### config.mk
export PLATFORM = ihp-sg13g2
export DESIGN_NAME = booth_radix4_seq_mul
export DESIGN_NICKNAME = d
export VERILOG_FILES = /design/src/rtl/booth_radix4_seq_mul.sv
export SDC_FILE = /design/constraint.sdc
export NUM_CORES = 1
export LEC_CHECK = 0
export ABC_AREA = 1
export BUFFER_PORTS_ARGS = -buffer_cell sg13g2_buf_1
export CORE_MARGIN = 18
export CORE_UTILIZATION = 40
export CTS_BUF_LIST = sg13g2_buf_4 sg13g2_buf_8
export DETAILED_ROUTE_END_ITERATION = 8
export SLEW_MARGIN = 10
export SYNTH_ARGS = -nofsm -noshare
export SYNTH_HDL_FRONTEND = slang
export SYNTH_SLANG_ARGS = --single-unit
### constraint.sdc
create_clock -name clk -period 2.7 [get_ports clk]
set_input_delay 0.54 -clock clk [delete_from_list [all_inputs] [get_ports clk]]
set_output_delay 0.54 -clock clk [all_outputs]
set_load 0.02 [all_outputs]
### src/rtl/booth_radix4_seq_mul.sv
// Sequential 8x8 signed radix-4 Booth multiplier: one Booth digit per cycle through booth_radix4_enc.
// Optional EARLY_TERM_EN: leave RUN as soon as the remaining multiplier digits are all zero.

module booth_radix4_enc (
    input  logic [2:0] mul_i,
    input  logic [7:0] data_i,
    output logic [8:0] res_o,
    output logic       sign_o,
    output logic       ext_o
);
    logic       sel_one;
    logic       sel_two;
    logic       neg;
    logic [8:0] d_one;
    logic [8:0] d_two;

    assign sel_one = mul_i[1] ^ mul_i[0];
    assign sel_two = (mul_i == 3'b011) || (mul_i == 3'b100);
    // Digit 3'b111 is -0: treat as plain zero so no stray +1 is produced.
    assign neg     = mul_i[2] & ~(mul_i[1] & mul_i[0]);
    assign d_one   = {data_i[7], data_i};
    assign d_two   = {data_i, 1'b0};

    genvar gi;
    generate
        for (gi = 0; gi < 9; gi++) begin : g_res_bit
            assign res_o[gi] = ((sel_one & d_one[gi]) | (sel_two & d_two[gi])) ^ neg;
        end
    endgenerate

    assign sign_o = neg;
    assign ext_o  = res_o[8];
endmodule

module booth_radix4_seq_mul #(
    parameter int DATA_W = 8,
    parameter int PROD_W = 16
) (
    input  logic              clk,
    input  logic              nreset,
    input  logic              in_valid_i,
    output logic              in_ready_o,
    input  logic [DATA_W-1:0] mul_i,
    input  logic [DATA_W-1:0] data_i,
    output logic              out_valid_o,
    input  logic              out_ready_i,
    output logic [PROD_W-1:0] prod_o
);
    typedef enum logic [1:0] {IDLE, RUN, DONE} state_t;

    state_t            state_reg, state_next;
    logic [PROD_W-1:0] acc_reg, acc_next;
    logic [1:0]        step_reg, step_next;
    logic [DATA_W-1:0] mul_reg, mul_next;
    logic [DATA_W-1:0] data_reg, data_next;

    logic [DATA_W:0]   mul_ext;
    logic [2:0]        shamt;
    logic [2:0]        digit;
    logic [8:0]        enc_res;
    logic              enc_sign;
    logic              enc_ext;
    logic [PROD_W-1:0] pp;
    logic              last_step;

    // mul[-1] = 0 is appended below bit 0 so digit s is simply mul_ext[2s +: 3].
    assign mul_ext = {mul_reg, 1'b0};
    assign shamt   = {step_reg, 1'b0};
    assign digit   = mul_ext[shamt +: 3];

    booth_radix4_enc u_enc (
        .mul_i  (digit),
        .data_i (data_reg),
        .res_o  (enc_res),
        .sign_o (enc_sign),
        .ext_o  (enc_ext)
    );

    // Sign-extend and add the +1 before shifting so the -2 * -128 digit stays exact.
    assign pp = {{7{enc_ext}}, enc_res} + {{(PROD_W-1){1'b0}}, enc_sign};

`ifdef EARLY_TERM_EN
    assign last_step = (step_reg == 2'd3) ||
                       ((mul_reg >> (shamt + 3'd1)) == {DATA_W{1'b0}});
`else
    assign last_step = (step_reg == 2'd3);
`endif

    always_ff @(posedge clk or negedge nreset) begin
        if (!nreset) begin
            state_reg <= IDLE;
            acc_reg   <= '0;
            step_reg  <= '0;
            mul_reg   <= '0;
            data_reg  <= '0;
        end else begin
            state_reg <= state_next;
            acc_reg   <= acc_next;
            step_reg  <= step_next;
            mul_reg   <= mul_next;
            data_reg  <= data_next;
        end
    end

    always_comb begin
        state_next  = state_reg;
        acc_next    = acc_reg;
        step_next   = step_reg;
        mul_next    = mul_reg;
        data_next   = data_reg;
        in_ready_o  = 1'b0;
        out_valid_o = 1'b0;
        prod_o      = '0;
        case (state_reg)
            IDLE: begin
                in_ready_o = nreset;
                if (in_valid_i && nreset) begin
                    mul_next   = mul_i;
                    data_next  = data_i;
                    acc_next   = '0;
                    step_next  = '0;
                    state_next = RUN;
                end
            end
            RUN: begin
                acc_next  = acc_reg + (pp << shamt);
                step_next = step_reg + 2'd1;
                if (last_step) begin
                    state_next = DONE;
                end
            end
            DONE: begin
                out_valid_o = 1'b1;
                prod_o      = acc_reg;
                if (out_ready_i) begin
                    state_next = IDLE;
                end
            end
            default: begin
                state_next = IDLE;
            end
        endcase
    end
endmodule

### ihp-sg13g2_excerpts/config.mk
# Some lines of ihp-sg13g2/config.mk
# A value set with ?= is a default, which the design's own settings replace.
export DONT_USE_CELLS += \
sg13g2_lgcp_1 \
sg13g2_sighold \
sg13g2_slgcp_1 \
sg13g2_dfrbp_2
export CORE_MARGIN ?= 17.5
export PLACE_DENSITY ?= 0.65
export MIN_ROUTING_LAYER    ?= Metal2
export MAX_ROUTING_LAYER    ?= Metal5
### ihp-sg13g2_excerpts/tech.lef
# Some lines of ihp-sg13g2/lef/sg13g2_tech.lef
LAYER Metal2
  TYPE ROUTING ;
  DIRECTION VERTICAL ;
  PITCH 0.48 ;
  WIDTH 0.20 ;
END Metal2
LAYER Metal3
  TYPE ROUTING ;
  DIRECTION HORIZONTAL ;
  PITCH 0.42 ;
  WIDTH 0.20 ;
END Metal3
LAYER Metal4
  TYPE ROUTING ;
  DIRECTION VERTICAL ;
  PITCH 0.48 ;
  WIDTH 0.20 ;
END Metal4
LAYER Metal5
  TYPE ROUTING ;
  DIRECTION HORIZONTAL ;
  PITCH 0.42 ;
  WIDTH 0.20 ;
END Metal5
# Some lines of ihp-sg13g2/lef/sg13g2_stdcell.lef
SITE CoreSite
  CLASS CORE ;
  SIZE 0.48 BY 3.78 ;
END CoreSite
### ihp-sg13g2_excerpts/setRC.tcl
# Some lines of ihp-sg13g2/setRC.tcl
# kohm/um and pF/um, for estimates until the routed wires are extracted.
set_layer_rc -layer Metal2 -resistance 2.53519E-03 -capacitance 1.69121E-04
set_layer_rc -layer Metal3 -resistance 1.54329E-03 -capacitance 1.82832E-04
set_layer_rc -layer Metal4 -resistance 6.31424E-04 -capacitance 1.66454E-04
set_layer_rc -layer Metal5 -resistance 6.84051E-04 -capacitance 8.57431E-05
set_wire_rc -signal -resistance 2.07259E-03 -capacitance 1.73072E-04
set_wire_rc -clock -resistance 2.48603E-03 -capacitance 1.44812E-04
### ihp-sg13g2_excerpts/cells.lib
/* An excerpt, not the whole library; the values are those that the flow read. It holds, for a
   selection of cell families, the type with the most total area after synthesis of run 1. Some
   cells of the worst setup path after synthesis of run 1 are included. Some of that path's arcs
   have their delay table, with only the index points near the path's slews and loads. Everything
   else is left out. */
/* ihp-sg13g2/lib/sg13g2_stdcell_typ_1p20V_25C.lib */
library (sg13g2_stdcell_typ_1p20V_25C) {
  delay_model : table_lookup;
  capacitive_load_unit (1,pf);
  leakage_power_unit : "1pW";
  time_unit : "1ns";
  voltage_unit : "1V";
  input_threshold_pct_fall : 50;
  input_threshold_pct_rise : 50;
  nom_temperature : 25;
  nom_voltage : 1.2;
  output_threshold_pct_fall : 50;
  output_threshold_pct_rise : 50;
  slew_lower_threshold_pct_fall : 20;
  slew_lower_threshold_pct_rise : 20;
  slew_upper_threshold_pct_fall : 80;
  slew_upper_threshold_pct_rise : 80;
  operating_conditions (sg13g2_stdcell_typ_1p20V_25C) {
    process : 1;
    temperature : 25;
    voltage : 1.2;
  }
  lu_table_template (TIMING_DELAY_7x7ds1) {
    variable_1 : input_net_transition;
    variable_2 : total_output_net_capacitance;
  }
  cell (sg13g2_a21oi_2) {
    area : 14.5152;
    pin (Y) {
      direction : "output";
      function : "!((A1*A2)+B1)";
      max_capacitance : 0.6;
      timing () {
        related_pin : "A1";
        timing_sense : negative_unate;
        timing_type : combinational;
        cell_rise (TIMING_DELAY_7x7ds1) {
          index_1 ("0.0186, 0.0966");
          index_2 ("0.001, 0.0468");
          values ( \
            "0.0426892, 0.17852", \
            "0.0672979, 0.210893" \
          );
        }
      }
    }
    pin (A1) {
      direction : "input";
      capacitance : 0.00581304;
    }
    pin (A2) {
      direction : "input";
      capacitance : 0.00608028;
    }
    pin (B1) {
      direction : "input";
      capacitance : 0.00564011;
    }
  }
  cell (sg13g2_buf_8) {
    area : 23.5872;
    pin (X) {
      direction : "output";
      function : "A";
      max_capacitance : 2.4;
      timing () {
        related_pin : "A";
        timing_sense : positive_unate;
        timing_type : combinational;
        cell_rise (TIMING_DELAY_7x7ds1) {
          index_1 ("0.0966, 0.174, 0.3294");
          index_2 ("0.001, 0.1872");
          values ( \
            "0.0936785, 0.167695", \
            "0.118276, 0.194256", \
            "0.153844, 0.234287" \
          );
        }
      }
    }
    pin (A) {
      direction : "input";
      capacitance : 0.00856578;
    }
  }
  cell (sg13g2_dfrbpq_1) {
    area : 48.9888;
    cell_leakage_power : 510.516;
    pin (Q) {
      direction : "output";
      function : "IQ";
      max_capacitance : 0.3;
      timing () {
        related_pin : "CLK";
        timing_sense : non_unate;
        timing_type : rising_edge;
        cell_rise (TIMING_DELAY_7x7ds1) {
          index_1 ("0.0186, 0.0966");
          index_2 ("0.001, 0.0234, 0.039");
          values ( \
            "0.156312, 0.221556, 0.264872", \
            "0.193883, 0.259702, 0.303134" \
          );
        }
      }
    }
    pin (CLK) {
      direction : "input";
      capacitance : 0.00276968;
    }
    pin (D) {
      direction : "input";
      capacitance : 0.00141962;
    }
    pin (RESET_B) {
      direction : "input";
      capacitance : 0.00508666;
    }
    ff (IQ,IQN) {
      clear : "RESET_B'";
      clocked_on : "CLK";
      next_state : "D";
    }
  }
  cell (sg13g2_inv_1) {
    area : 5.4432;
    pin (Y) {
      direction : "output";
      function : "!(A)";
      max_capacitance : 0.3;
      timing () {
        related_pin : "A";
        timing_sense : negative_unate;
        timing_type : combinational;
        cell_fall (TIMING_DELAY_7x7ds1) {
          index_1 ("0.0186, 0.0966");
          index_2 ("0.001, 0.0234");
          values ( \
            "0.0198838, 0.0721482", \
            "0.0396842, 0.11785" \
          );
        }
      }
    }
    pin (A) {
      direction : "input";
      capacitance : 0.00286745;
    }
  }
  cell (sg13g2_nand2_1) {
    area : 7.2576;
    cell_leakage_power : 81.2456;
    pin (Y) {
      direction : "output";
      function : "!(A*B)";
      max_capacitance : 0.3;
    }
    pin (A) {
      direction : "input";
      capacitance : 0.00288593;
    }
    pin (B) {
      direction : "input";
      capacitance : 0.00297812;
    }
  }
  cell (sg13g2_nand2_2) {
    area : 10.8864;
    pin (Y) {
      direction : "output";
      function : "!(A*B)";
      max_capacitance : 0.6;
      timing () {
        related_pin : "A";
        timing_sense : negative_unate;
        timing_type : combinational;
        cell_rise (TIMING_DELAY_7x7ds1) {
          index_1 ("0.0186, 0.0966");
          index_2 ("0.001, 0.0468");
          values ( \
            "0.0204448, 0.0866931", \
            "0.0389719, 0.129352" \
          );
        }
      }
    }
    pin (A) {
      direction : "input";
      capacitance : 0.00559162;
    }
    pin (B) {
      direction : "input";
      capacitance : 0.00571313;
    }
  }
  cell (sg13g2_nor2_1) {
    area : 7.2576;
    cell_leakage_power : 82.9235;
    pin (Y) {
      direction : "output";
      function : "!(A+B)";
      max_capacitance : 0.3;
    }
    pin (A) {
      direction : "input";
      capacitance : 0.00304068;
    }
    pin (B) {
      direction : "input";
      capacitance : 0.00291906;
    }
  }
  cell (sg13g2_nor2_2) {
    area : 10.8864;
    pin (Y) {
      direction : "output";
      function : "!(A+B)";
      max_capacitance : 0.3;
      timing () {
        related_pin : "B";
        timing_sense : negative_unate;
        timing_type : combinational;
        cell_rise (TIMING_DELAY_7x7ds1) {
          index_1 ("0.0186, 0.0966, 0.174");
          index_2 ("0.001, 0.0234, 0.039");
          values ( \
            "0.0310609, 0.0993172, 0.144975", \
            "0.0515849, 0.133242, 0.179925", \
            "0.062146, 0.161613, 0.212425" \
          );
        }
      }
    }
    pin (A) {
      direction : "input";
      capacitance : 0.00580332;
    }
    pin (B) {
      direction : "input";
      capacitance : 0.00560432;
    }
  }
}
## Yosys cells after proc, flatten, opt, wreduce, memory -nomap -nowiden

Index checks and enable logic that the tools add are counted.

- $add $sub $neg: 3
- Eq/ne operators: 8
- Shift operators: 2
- Mux-type cells: 11
- Bitwise logic cells: 37
- Reduce and logical (&&, ||, !) cells: 7

Operator list:

| operator | number |
|---|---|
| two-way mux 16 bit | 2 |
| one-hot mux 16 bit (2 select lines) | 1 |
| AND 1 bit | 18 |
| adder 16 bit | 1 |
| << shifter 16 x 3 -> 16 bit | 1 |
| adder 9 x 2 -> 10 bit | 1 |
| bitwise XOR 1 bit | 10 |
| variable part select 9 x 4 -> 3 bit | 1 |
| two-way mux 2 bit | 4 |
| bitwise OR 1 bit | 8 |
| != test 2 bit (second input constant) | 3 |
| one-hot mux 2 bit (3 select lines) | 1 |
| equality test 2 bit (second input constant) | 2 |
| one-hot mux 2 bit (2 select lines) | 1 |
| AND reduction 2 bit | 2 |
| equality test 3 x 2 -> 1 bit (second input constant) | 1 |
| equality test 3 bit (second input constant) | 1 |
| AND reduction 3 bit | 1 |
| adder 2 x 1 -> 2 bit (second input constant) | 1 |
| equality test 2 x 1 -> 1 bit (second input constant) | 1 |
| logical NOT 2 bit | 1 |
| two-way mux 1 bit | 2 |
| nonzero test 2 bit | 1 |
| logical AND 1 bit | 1 |
| other kinds (2) | 2 |

- Register bits after elaboration: 36
- Bits of input ports: 20
- Output and inout port bits: 18
- Logic and storage cells: 73

## Depth between registers and ports, before layout

Gate-level depths: netlist of run 1.

- Depth in word-level cells: 10
- Gate-level depth with buffers: 37
- Depth with buffers taken out: 36

## By module

A second synthesis of run 1 with hierarchy kept.

- Cells, all modules: 412
- Area, all modules: 5013.0 µm²

By module, submodules not included:

| module | times used | cells each | area each (µm²) | sequential area each (µm²) |
|---|---|---|---|---|
| booth_radix4_seq_mul | 1 | 354 | 4541.3 | 1763.6 |
| booth_radix4_enc | 1 | 58 | 471.7 | 0.0 |

## Worst setup path after synthesis of run 1

No wires, ideal clock.

- Kind: register -> register
- From: register step_reg[1]
- To: register acc_reg[14]
- Setup time: 0.117 ns
- Data arrival time: 2.466 ns
- Required time: 2.583 ns
- Slack: 0.117 ns
- Cell stages (with the launch flop): 30
- Buffers on the path: 1
- Period minus slack after synthesis: 2.583 ns
- Cell sequence: dfrbpq_1 > buf_8 > nand2_2 > o21ai_1 > inv_1 > nand2_2 > inv_2 > nor2_2 > nor2b_1 > nand3_1 > nor2_2 > nand2_2 > nor2_2 > nand3_1 > nand2b_1 > or2_1 > nand2_1 > o21ai_1 > a21oi_2 > xnor2_1 > nand3_1 > nand2_1 > nand3_1 > nand2_1 > nand3_1 > nand2_1 > nand2_1 > nand2b_1 > nand3_1 > nand2_1

- Cells in the longest elaborated chain, start to end: 10
- Elaborated cells between the ends (all ways): 45
- Those cells by class: add/sub: 2; eq/ne: 2; shift: 2; mux: 1; bitwise: 37; reduce/logical: 1

RTL lines:

| element | line | text |
|---|---|---|
| start: declaration | 53 | `logic [1:0] step_reg, step_next;` |
| start signal: assignment | 99 | `step_reg <= step_next;` |
| variable part select 9 x 4 -> 3 bit | 69 | `assign digit = mul_ext[shamt +: 3];` |
| equality test 3 x 2 -> 1 bit / equality test 3 bit (equally long branches) | 18 | `assign sel_two = (mul_i == 3'b011) \|\| (mul_i == 3'b100);` |
| logical OR 1 bit | 18 |  |
| AND 1 bit | 27 | `assign res_o[gi] = ((sel_one & d_one[gi]) \| (sel_two & d_two[gi])) ^ neg;` |
| bitwise OR 1 bit | 27 |  |
| bitwise XOR 1 bit | 27 |  |
| adder 9 x 2 -> 10 bit | 80 | `assign pp = {{7{enc_ext}}, enc_res} + {{(PROD_W-1){1'b0}}, enc_sign};` |
| << shifter 16 x 3 -> 16 bit * | 126 | `acc_next = acc_reg + (pp << shamt);` |
| adder 16 bit * | 126 |  |
| one-hot mux 16 bit (2 select lines) * | 114 | `case (state_reg)` |
| end signal: assignment | 98 | `acc_reg <= acc_next;` |
| end: declaration | 52 | `logic [PROD_W-1:0] acc_reg, acc_next;` |

Every way passes the cells marked *; elsewhere a longest branch is shown, timed or not.
A chain may end at the register's enable or synchronous reset.

## Final worst setup path of run 1

- From: register step_reg[1]
- To: register acc_reg[7]

The elaborated chain is that of the path after synthesis.

## Cells and area after synthesis of run 1, for the excerpt's cell types

Cells by type:

| cell | number | area (µm²) |
|---|---|---|
| dfrbpq_1 | 36 | 1763.6 |
| nand2_1 | 84 | 609.6 |
| nor2_1 | 46 | 333.8 |
| inv_1 | 52 | 283.0 |
| buf_8 | 3 | 70.8 |
| nand2_2 | 5 | 54.4 |
| nor2_2 | 5 | 54.4 |
| a21oi_2 | 1 | 14.5 |
| types not in the excerpt (17) | 186 | 1892.3 |
| total | 418 | 5076.6 |

## Slew, load and delay along the worst setup path after synthesis of run 1

No wires, ideal clock.

- Kind: register -> register
- Clock arrival at the launching flip-flop: 0.0000 ns

Arcs:

| cell | arc | edges | input transition (ns) | fanout | load (pF) | arc delay (ns) | output arrival (ns) |
|---|---|---|---|---|---|---|---|
| dfrbpq_1 | CLK -> Q | rise -> rise | 0.0000 | 4 | 0.0233 | 0.2123 | 0.2123 |
| buf_8 | A -> X | rise -> rise | 0.1029 | 10 | 0.0324 | 0.1082 | 0.3204 |
| nand2_2 | B -> Y | rise -> fall | 0.0332 | 3 | 0.0093 | 0.0564 | 0.3769 |
| o21ai_1 | A2 -> Y | fall -> rise | 0.0421 | 1 | 0.0029 | 0.0810 | 0.4579 |
| inv_1 | A -> Y | rise -> fall | 0.0690 | 1 | 0.0055 | 0.0466 | 0.5045 |
| nand2_2 | A -> Y | fall -> rise | 0.0328 | 4 | 0.0151 | 0.0456 | 0.5500 |
| inv_2 | A -> Y | rise -> fall | 0.0500 | 2 | 0.0083 | 0.0346 | 0.5847 |
| nor2_2 | B -> Y | fall -> rise | 0.0243 | 6 | 0.0227 | 0.0997 | 0.6844 |
| nor2b_1 | B_N -> Y | rise -> rise | 0.1112 | 1 | 0.0029 | 0.1208 | 0.8051 |
| nand3_1 | A -> Y | rise -> fall | 0.0502 | 3 | 0.0112 | 0.1181 | 0.9232 |
| nor2_2 | B -> Y | fall -> rise | 0.1178 | 3 | 0.0120 | 0.0968 | 1.0201 |
| nand2_2 | B -> Y | rise -> fall | 0.0822 | 3 | 0.0137 | 0.0835 | 1.1036 |
| [... 6 more ...] | - | - | - | - | - | - | - |
| a21oi_2 | A1 -> Y | fall -> rise | 0.0761 | 4 | 0.0134 | 0.0993 | 1.7368 |
| xnor2_1 | B -> Y | rise -> rise | 0.0875 | 2 | 0.0060 | 0.1119 | 1.8487 |
| nand3_1 | C -> Y | rise -> fall | 0.0894 | 2 | 0.0057 | 0.1100 | 1.9588 |
| nand2_1 | A -> Y | fall -> rise | 0.0753 | 2 | 0.0059 | 0.0555 | 2.0142 |
| nand3_1 | A -> Y | rise -> fall | 0.0450 | 2 | 0.0057 | 0.0821 | 2.0963 |
| nand2_1 | A -> Y | fall -> rise | 0.0752 | 2 | 0.0059 | 0.0554 | 2.1517 |
| nand3_1 | A -> Y | rise -> fall | 0.0450 | 2 | 0.0057 | 0.0820 | 2.2337 |
| nand2_1 | A -> Y | fall -> rise | 0.0752 | 2 | 0.0058 | 0.0552 | 2.2890 |
| nand2_1 | A -> Y | rise -> fall | 0.0448 | 1 | 0.0029 | 0.0463 | 2.3353 |
| nand2b_1 | B -> Y | fall -> rise | 0.0342 | 1 | 0.0029 | 0.0372 | 2.3725 |
| nand3_1 | A -> Y | rise -> fall | 0.0295 | 1 | 0.0028 | 0.0588 | 2.4313 |
| nand2_1 | A -> Y | fall -> rise | 0.0572 | 1 | 0.0014 | 0.0345 | 2.4658 |

- Data arrival time: 2.4658 ns
- Required time: 2.5829 ns
- Slack: 0.1171 ns

==> qor.yml, run 1 <==
status: "finished, violations left"
violations: "negative setup slack"
wl_metal4_um: 630
preCtsSetupSlack_ps: -260
ctsHoldBuffers: 0
final_cell_area_mm2: 0.00693
synth_top_area_share_pct: 34.7
path_max_fanout: 8
rsz0062_at_grt: "true"
start_util_pct: 41.2
synth.most_common_cell: "nand2_1"
detail_route.vias_per_cell: 5.34
ant_nets: 0
clock_latency_ps: 240
wl_per_cell_um: 18.8
core_region_area_mm2: 0.0123
root_buffer: "buf_4"
slew_headroom_pct: 82.9
start_kind: "register"
drv_fanout: 0
fin_hold_ws_ps: 299
wirelength_um: 12100
numCtsBuffers: 9
max_freq_ghz: 0.335
finalNetCount: 663
rrSetupSlack_ps: -290
reg2reg_depth: 35
synth_area_mm2: 0.00508
diodes: 0
critPathKind: "reg2reg"
grt_overflow: 0
crit_path_end_kind: "register"
die_area_mm2: 0.0221
seq_area_frac_synth_pct: 34.7
die_h_um: 149
area_growth_pct: 36.5
antenna_found_initial: 0
yosys_warnings: 1
htreeDepth: 3
metal2_length_um: 6770
grt_pass1_wl_um: 19700
synth_flop_cell: "dfrbpq_1"
syn_area_per_cell_um2: 12.1
critPathMaxStageDelay_ps: 220
setup_violations: 8
nFillCells: 734
largest_reg_flops: 16
ys_ff_latch: 36
synth_fp_nets: 438
min_period_over_period_pct: 111
cts_tree: "built"
rr_endpoint: "acc_reg[7]"
wl_metal3_um: 4710
synth_top_cell_by_area: "dfrbpq_1"
die_x_um: 149
required_ps: 2810
tightest_slew_ps: 429
grt_pass1_vias: 3381
via_count: 3442
reg2reg_from: "step_reg[1]"
period_needed_ps: 2990
clk_pin_slew_ps: 50
gp_congestion: 0.475
multi_input_area_mm2: 0.00304
drv_cap: 0
drive_gt1_share_pct: 11.2
grt_usage_pct: 7.79
min_to: "acc_reg[15]"
dp_hpwl_um: 8560
grt_max_degree: 9
first_pass_iters: 4
cts_sinks: 36
cts.path.max_buffers: 2
synthTopCellsByArea: "dfrbpq_1 (35%), nand2_1 (12%), nand3_1 (7.1%)"
seq_area_mm2: 0.00177
holdPathStages: 2
setup_ws_ps: -287
post_dp_cell_area_mm2: 0.00614
row_count: 29
min_from: "acc_reg[15]"
cp_slowest_cell: "dfrbpq_2"
well_tap_count: 0
cp.arrival_ps: 3090
hold_path_class: "reg2reg"
slew_viol_final: 0
synthTopCellsByCount: "nand2_1 (84), inv_1 (52), nor2_1 (46)"
fin_skew_ps: 17.6
cp_common_cell: "buf_1"
hold_viol: 0
synth_cells: 418
drt_iter0_drc: 212
drc_errors: 0
port_buffers: 37
synth_cell_types: 25
ioPinCount: 38
==> worst max-delay path by stage <==
stage / slack [ps] / endpoint / from
floorplan: 120 / acc_reg[14] / step_reg[1]
global placement: -130 / acc_reg[15] / step_reg[1]
global route: -530 / acc_reg[15] / step_reg[1]
detailed placement: -260 / acc_reg[15] / step_reg[0]
CTS: -160 / acc_reg[15] / step_reg[1]
finish: -290 / acc_reg[7] / step_reg[1]
==> layout by cell type (no fill, tap or decap), types with 10 or more instances in the layout <==
master    Yosys  layout
a21oi_1      32      24
nand3_1      40      40
buf_1         6     216
inv_1        52      54
nor2_1       46      42
buf_4         0      10
o21ai_1      28      28
nand2_2       5      22
dfrbpq_1     36      34
nand2b_1     20      19
nand2_1      84      67
xnor2_1      15      15
mux2_1       10      10
==> timing repair <==
item / 4_1_cts / 5_1_grt
setup endpoints to repair: 5 / 10
pin swaps: 17 / 18
setup buffers: 66 / 12
gates resized for setup: 24 / 24
==> critical path: cells and delay by family (launching register included) <==
kind,cells,cell delay [ps]
AO/OA/AOI/OAI,3,250
XOR/XNOR,2,230
buffers and inverters,14,990
flip-flops,1,220
AND/OR/NAND/NOR,16,1140
==> per-layer routing <==
layer	vias up	GRT usage (%)	share of wire, %
Metal3	125	11.1	39
Metal5	-	0	0.19
Metal1	1815	-	-
Metal4	2	0.189	5.2
Metal2	1500	21.1	56
==> stage by stage <==
step	std cells	utilization [%]	setup TNS, ps
2_1_floorplan	418	-	0
3_5_place_dp	568	49.9	-637
4_1_cts	646	55.6	-666
6_report	645	56.3	-1490
3_3_place_gp	568	49.9	-162
5_1_grt	645	56.3	-3740
==> cells by family (layout without fill, tap and decap cells) <==
logic type | Yosys count | count (layout) | share of synthesized area (%)
compound gates | 67 | 67 | 12.4
xor+xnor | 15 | 15 | 4.29
buf+inv | 65 | 292 | 8.43
flops | 36 | 36 | 34.7
mux | 10 | 10 | 3.57
simple gates | 225 | 225 | 36.6
==> layout make-up <==
class                   instances  area share [%]
clock buffers                   9            1.88
multi-input cells             317            43.8
repair buffers                224            24.0
flip-flops and latches         36            25.5
inverters                      55            4.55
clock inverters                 4           0.314
Power of run 1 is left out: the tool's default activity adds up to more than one toggle a clock period on the data nets, which glitch-free logic cannot reach.
==> run 2, diff against run 1 <==
--- a/config.mk
+++ b/config.mk
@@ -5,7 +5,6 @@
 export SDC_FILE = /design/constraint.sdc
 export NUM_CORES = 1
 export LEC_CHECK = 0
-export ABC_AREA = 1
 export BUFFER_PORTS_ARGS = -buffer_cell sg13g2_buf_1
 export CORE_MARGIN = 18
 export CORE_UTILIZATION = 40
==> qor.yml, run 2 <==
synth_cells: 443  # +6.0%
cts_sinks: 36  # unchanged
final_cell_area_mm2: 0.00754  # +8.8%
max_freq_ghz: 0.304  # -9.2%
start_kind: "register"
cp.arrival_ps: 3390  # +300 ps
synthTopCellsByCount: "o21ai_1 (42), a21oi_1 (36), dfrbpq_1 (36), nor2_1 (36), nand2_1 (33)"
slew_viol_final: 0  # unchanged
grt_overflow: 0  # unchanged
critPathKind: "reg2reg"
ctsHoldBuffers: 0  # unchanged
port_buffers: 37  # unchanged
tightest_slew_ps: 449  # +19.9 ps
ioPinCount: 38  # unchanged
numCtsBuffers: 9  # unchanged
setup_ws_ps: -590  # -303 ps
synth_top_cell_by_area: "dfrbpq_1"
die_area_mm2: 0.0249  # +13%
post_dp_cell_area_mm2: 0.00709  # +15%
drv_fanout: 0  # unchanged
grt_usage_pct: 7.74  # -0.051 points
drv_cap: 0  # unchanged
setup_violations: 8  # unchanged
syn_area_per_cell_um2: 13.4  # +11%
core_region_area_mm2: 0.0147  # +19%
die_h_um: 158  # +6.3%
final_cell_mix: "buf_1 (194), o21ai_1 (42), nor2_1 (36), dfrbpq_1 (35), a21oi_1 (34)"
seq_area_mm2: 0.00177  # -0.10%
wirelength_um: 14000  # +15%
crit_path_end_kind: "register"
cts.path.max_buffers: 2  # unchanged
clock_latency_ps: 230  # about the same
grt_max_degree: 9  # unchanged
well_tap_count: 0  # unchanged
start_util_pct: 40.5  # -0.73 points
hold_viol: 0  # unchanged
drive_gt1_share_pct: 8.89  # -2.3 points
period_needed_ps: 3290  # +303 ps
row_count: 32  # +10%
grt_pass1_vias: 3695  # +9.3%
ys_ff_latch: 36  # unchanged
synth_cell_types: 35  # +40%
detail_route.vias_per_cell: 6.00  # +12%
area_growth_pct: 26.7
slew_headroom_pct: 82.1  # -0.79 points
rsz0062_at_grt: "true"
nFillCells: 907  # +24%
synthTopCellsByArea: "dfrbpq_1 (30%), mux2_1 (7.9%), o21ai_1 (6.4%)"
multi_input_area_mm2: 0.00382  # +26%
synth.most_common_cell: "o21ai_1"
largest_reg_flops: 16  # unchanged
via_count: 3844  # +12%
htreeDepth: 3  # unchanged
cts_tree: "built"
grt_pass1_wl_um: 22400  # +14%
required_ps: 2800  # about the same
gp_congestion: 0.487  # +2.4%
seq_area_frac_synth_pct: 29.6  # -5.1 points
clk_pin_slew_ps: 50  # about the same
fin_util_pct: 51.3  # -5.0 points
drc_errors: 0  # unchanged
yosys_warnings: 1  # unchanged
synth_fp_nets: 463  # +5.7%
first_pass_iters: 4  # unchanged
diodes: 0  # unchanged
hold_path_class: "reg2reg"
violations: "negative setup slack"
path_max_fanout: 7  # -1
die_x_um: 158  # +6.3%
drt_iter0_drc: 270  # +27%
synth_area_mm2: 0.00595  # +17%
finalNetCount: 659  # -0.60%
status: "finished, violations left"
final_common_cell: "buf_1"
wl_per_cell_um: 21.8  # +16%
min_period_over_period_pct: 122  # +11 points
root_buffer: "buf_4"
synth_flop_cell: "dfrbpq_1"
ant_nets: 0  # unchanged
antenna_found_initial: 0  # unchanged
synth_top_area_share_pct: 29.6  # -5.1 points
dp_hpwl_um: 10900  # +27%
fin_skew_ps: 13.9  # -3.72 ps
==> run 2: cells by family (layout without fill, tap and decap cells) <==
logic type,after synthesis,after routing,share of synthesized area [%]
and+or+nand+nor,185,185,28.4
AOI/OAI and AO/OA,113,113,19.5
buffers and inverters,57,255,7.53
DFF,36,36,29.6
muxes,30,30,9.58
xor gates and xnor gates,22,22,5.37
==> run 2: final timing paths <==
kind / slack (ps) / cells after the start / from / to
setup reg to reg: -590 / 23 / step_reg[1] / acc_reg[15]
hold / removal: 300 / 1 / acc_reg[1] / acc_reg[1]
max in group asynchronous: 1510 / 3 / nreset / acc_reg[6]
hold reg to reg: 300 / 1 / acc_reg[1] / acc_reg[1]
setup / recovery: -590 / 23 / step_reg[1] / acc_reg[15]
min in group asynchronous: 660 / 1 / nreset / mul_reg[0]
==> run 2: worst max-delay path, cell delays in order (launching register included) <==
cell	delay, ps
dfrbpq_2	230
mux2_2	210
mux2_2	180
buf_2	130
buf_1	100
nor4_2	160
a221oi_1	100
nor4_2	160
a221oi_1	140
buf_1	100
a221oi_1	160
a221oi_1	70
buf_2	130
and2_1	80
a221oi_1	170
buf_1	110
nand3_1	90
o21ai_1	180
nand4_1	150
nand4_1	80
buf_4	100
mux2_1	160
nand2b_1	90
a22oi_1	70
==> run 2: metal layers <==
metal   share of wire, %  vias up  routed length, µm  GRT usage [%]
Metal1                 -     1997                  -              -
Metal3                41      133               5720           11.5
Metal2                52     1712               7270           20.2
Metal4               6.9        2                965          0.203
Metal5             0.064        -                  9              0
==> run 2: layout make-up <==
type / count / share of cell area, %
repair buffers: 220 / 22.3
inverters: 22 / 1.59
clock inverters: 4 / 0.289
clock buffers: 9 / 1.73
flip-flops and latches: 36 / 23.4
multi-input cells: 350 / 50.7
==> run 2: what timing repair did <==
item | 4_1_cts | 5_1_grt
setup buffers | 11 | 18
resized for setup | 7 | 15
cloned | 0 | 0
pin swaps | 17 | 26
setup endpoints to repair | 7 | 10
==> run 2: stage by stage <==
stage | cells | setup slack, ps | TNS (ps) | hold slack (ps)
after floorplan | 443 | -294 | -955 | 272
final | 641 | -590 | -3110 | 298
after detailed placement | 602 | -492 | -2350 | 287
after CTS | 625 | -452 | -2170 | 302
after global placement | 602 | -370 | -1670 | 286
after global routing | 641 | -836 | -5280 | 325
Power of run 2 is left out for the same reason.
==> run 3, diff against run 2 <==
--- a/config.mk
+++ b/config.mk
@@ -7,10 +7,13 @@
 export LEC_CHECK = 0
 export BUFFER_PORTS_ARGS = -buffer_cell sg13g2_buf_1
 export CORE_MARGIN = 18
-export CORE_UTILIZATION = 40
+export CORE_UTILIZATION = 45
 export CTS_BUF_LIST = sg13g2_buf_4 sg13g2_buf_8
+export CTS_CLUSTER_DIAMETER = 30
 export DETAILED_ROUTE_END_ITERATION = 8
+export PLACE_DENSITY = 0.66
 export SLEW_MARGIN = 10
 export SYNTH_ARGS = -nofsm -noshare
 export SYNTH_HDL_FRONTEND = slang
+export SYNTH_HIERARCHICAL = 1
 export SYNTH_SLANG_ARGS = --single-unit
==> qor.yml, run 3 <==
finalNetCount: 625  # -5.2%
post_dp_cell_area_mm2: 0.00672  # -5.2%
ant_nets: 0  # unchanged
synth_comb_area_leader: "simple AND/OR/NAND/NOR gates"
crit_path_end_kind: "register"
start_util_pct: 47.1  # +6.6 points
synth_cells: 429  # -3.2%
drv_fanout: 0  # unchanged
final_cell_mix: "buf_1 (175), o21ai_1 (46), and2_1 (39), nor2_1 (35), dfrbpq_1 (34)"
path_max_fanout: 5  # -2
yosys.area_share.xor_xnor_pct: 6.42  # +1.1 points
final_common_cell: "buf_1"
tightest_slew_ps: 351  # -97.7 ps
htreeDepth: 3  # unchanged
drive_gt1_share_pct: 8.90  # about the same
dp_hpwl_um: 9300  # -15%
synth_fp_nets: 449  # -3.0%
max_freq_ghz: 0.313  # +3.1%
synth_flop_cell: "dfrbpq_1"
drv_cap: 0  # unchanged
required_ps: 2810  # about the same
gp_congestion: 0.471  # -3.2%
via_count: 3511  # -8.7%
synth_top_area_share_pct: 30.0  # +0.36 points
yosys_warnings: 4  # +3
grt_max_degree: 9  # unchanged
ys_ff_latch: 36  # unchanged
fin_hold_ws_ps: 296  # -1.44 ps
fin_skew_ps: 5.58  # -8.34 ps
start_kind: "register"
synth_top_cell_by_area: "dfrbpq_1"
area_growth_pct: 22.9
synthTopCellsByCount: "o21ai_1 (46), and2_1 (41), dfrbpq_1 (36)"
hold_viol: 0  # unchanged
grt_overflow: 0  # unchanged
cts_sinks: 36  # unchanged
detail_route.vias_per_cell: 5.78  # -3.5%
violations: "negative setup slack"
synthTopCellsByArea: "dfrbpq_1 (30%), o21ai_1 (7.1%), mux2_1 (6.8%)"
grt_pass1_vias: 3455  # -6.5%
setup_ws_ps: -492  # +97.5 ps
diodes: 0  # unchanged
largest_reg_flops: 16  # unchanged
core_region_area_mm2: 0.0125  # -15%
grt_usage_pct: 7.69  # -0.047 points
seq_area_frac_synth_pct: 30.0  # +0.36 points
cp.arrival_ps: 3300  # -90 ps
port_buffers: 37  # unchanged
final_cell_area_mm2: 0.00722  # -4.2%
cts.path.max_buffers: 2  # unchanged
drt_iter0_drc: 164  # -39%
clock_latency_ps: 230  # about the same
wl_per_cell_um: 20.0  # -8.0%
slew_viol_final: 0  # unchanged
synth_area_mm2: 0.00588  # -1.2%
rsz0062_at_grt: "true"
stdcell_count: 607  # -5.3%
clk_pin_slew_ps: 50  # about the same
synth.most_common_cell: "o21ai_1"
numCtsBuffers: 9  # unchanged
status: "finished, violations left"
syn_area_per_cell_um2: 13.7  # +2.0%
cts_tree: "built"
grt_pass1_wl_um: 20100  # -10%
synth_compound_area_share_pct: 17.9  # -1.6 points
row_count: 29  # -9.4%
well_tap_count: 0  # unchanged
wirelength_um: 12200  # -13%
die_x_um: 150  # -4.8%
ioPinCount: 38  # unchanged
die_area_mm2: 0.0226  # -9.5%
period_needed_ps: 3190  # -97.5 ps
slew_headroom_pct: 86.0  # +3.9 points
drc_errors: 0  # unchanged
critPathKind: "reg2reg"
first_pass_iters: 4  # unchanged
hold_path_class: "reg2reg"
antenna_found_initial: 0  # unchanged
synth_cell_types: 37  # +5.7%
min_period_over_period_pct: 118  # -3.6 points
synth-simple-area-share_pct: 28.8  # +0.47 points
synthMuxAreaShare_pct: 8.09  # -1.5 points
setup_violations: 10  # +2
die_h_um: 150  # -4.8%
root_buffer: "buf_4"
place_inst: 560  # -7.0%
ctsHoldBuffers: 0  # unchanged
-- run 3: kinds of logic (layout without fill, tap and decap cells) --
logic type,count (synthesis),count (layout)
compound gates,104,104
buf+inv,57,235
simple gates,182,182
flops,36,36
xor+xnor,26,26
mux,24,24
-- run 3: per-stage QoR --
| step | setup TNS (ps) | utilization [%] | setup WS, ps |
|---|---|---|---|
| after global placement | -2190 | 53.9 | -442 |
| final | -3520 | 57.9 | -492 |
| after detailed placement | -3190 | 53.9 | -566 |
| after floorplan | -3930 | - | -716 |
| after global routing | -6370 | 57.9 | -787 |
| after CTS | -2970 | 57.3 | -415 |
-- run 3: worst paths after layout --
kind                        startpoint           to  slack [ps]  cells after the start
min in group asynchronous       nreset  acc_reg[15]         600                      1
max                        step_reg[0]  acc_reg[15]        -490                     24
min                        acc_reg[11]  acc_reg[11]         300                      2
min reg2reg                acc_reg[11]  acc_reg[11]         300                      2
max reg2reg                step_reg[0]  acc_reg[15]        -490                     24
max in group asynchronous       nreset  data_reg[6]        1360                      4
-- run 3: final cells by class --
| cell class | instances | area (µm²) |
|---|---|---|
| Multi-Input combinational cell | 336 | 3680 |
| Clock buffer | 9 | 131 |
| Sequential cell | 36 | 1770 |
| Inverter | 25 | 138 |
| Clock inverter | 4 | 21.8 |
| Fill cell | 726 | 5250 |
| Timing Repair Buffer | 197 | 1490 |
-- run 3: what timing repair did --
| item | CTS | global route |
|---|---|---|
| pin swaps | 30 | 21 |
| setup endpoints to repair | 10 | 11 |
| resized for setup | 17 | 9 |
| setup buffers | 29 | 12 |
| gates cloned | 0 | 0 |
-- run 3: worst max-delay path, stage by stage, from the launching register on --
cell,delay (ps)
dfrbpq_2,200
buf_2,90
mux4_1,290
buf_1,100
nor2b_2,80
buf_1,130
a22oi_1,80
o21ai_1,80
and2_2,160
and4_1,190
mux2_1,190
or3_1,180
nand4_1,60
nand3_1,100
buf_2,110
nor4_2,130
a21o_1,170
nor3_2,50
o21ai_1,110
buf_2,120
nand3_1,100
buf_1,100
a21oi_2,80
nor4_2,60
nand3b_1,110
-- run 3: metal layers --
metal	routed length [µm]	up-vias	GRT usage [%]
Metal5	30	-	0
Metal4	504	2	0
Metal3	5130	95	11.8
Metal2	6500	1542	19.8
Metal1	-	1872	-
Power of run 3 is left out for the same reason.
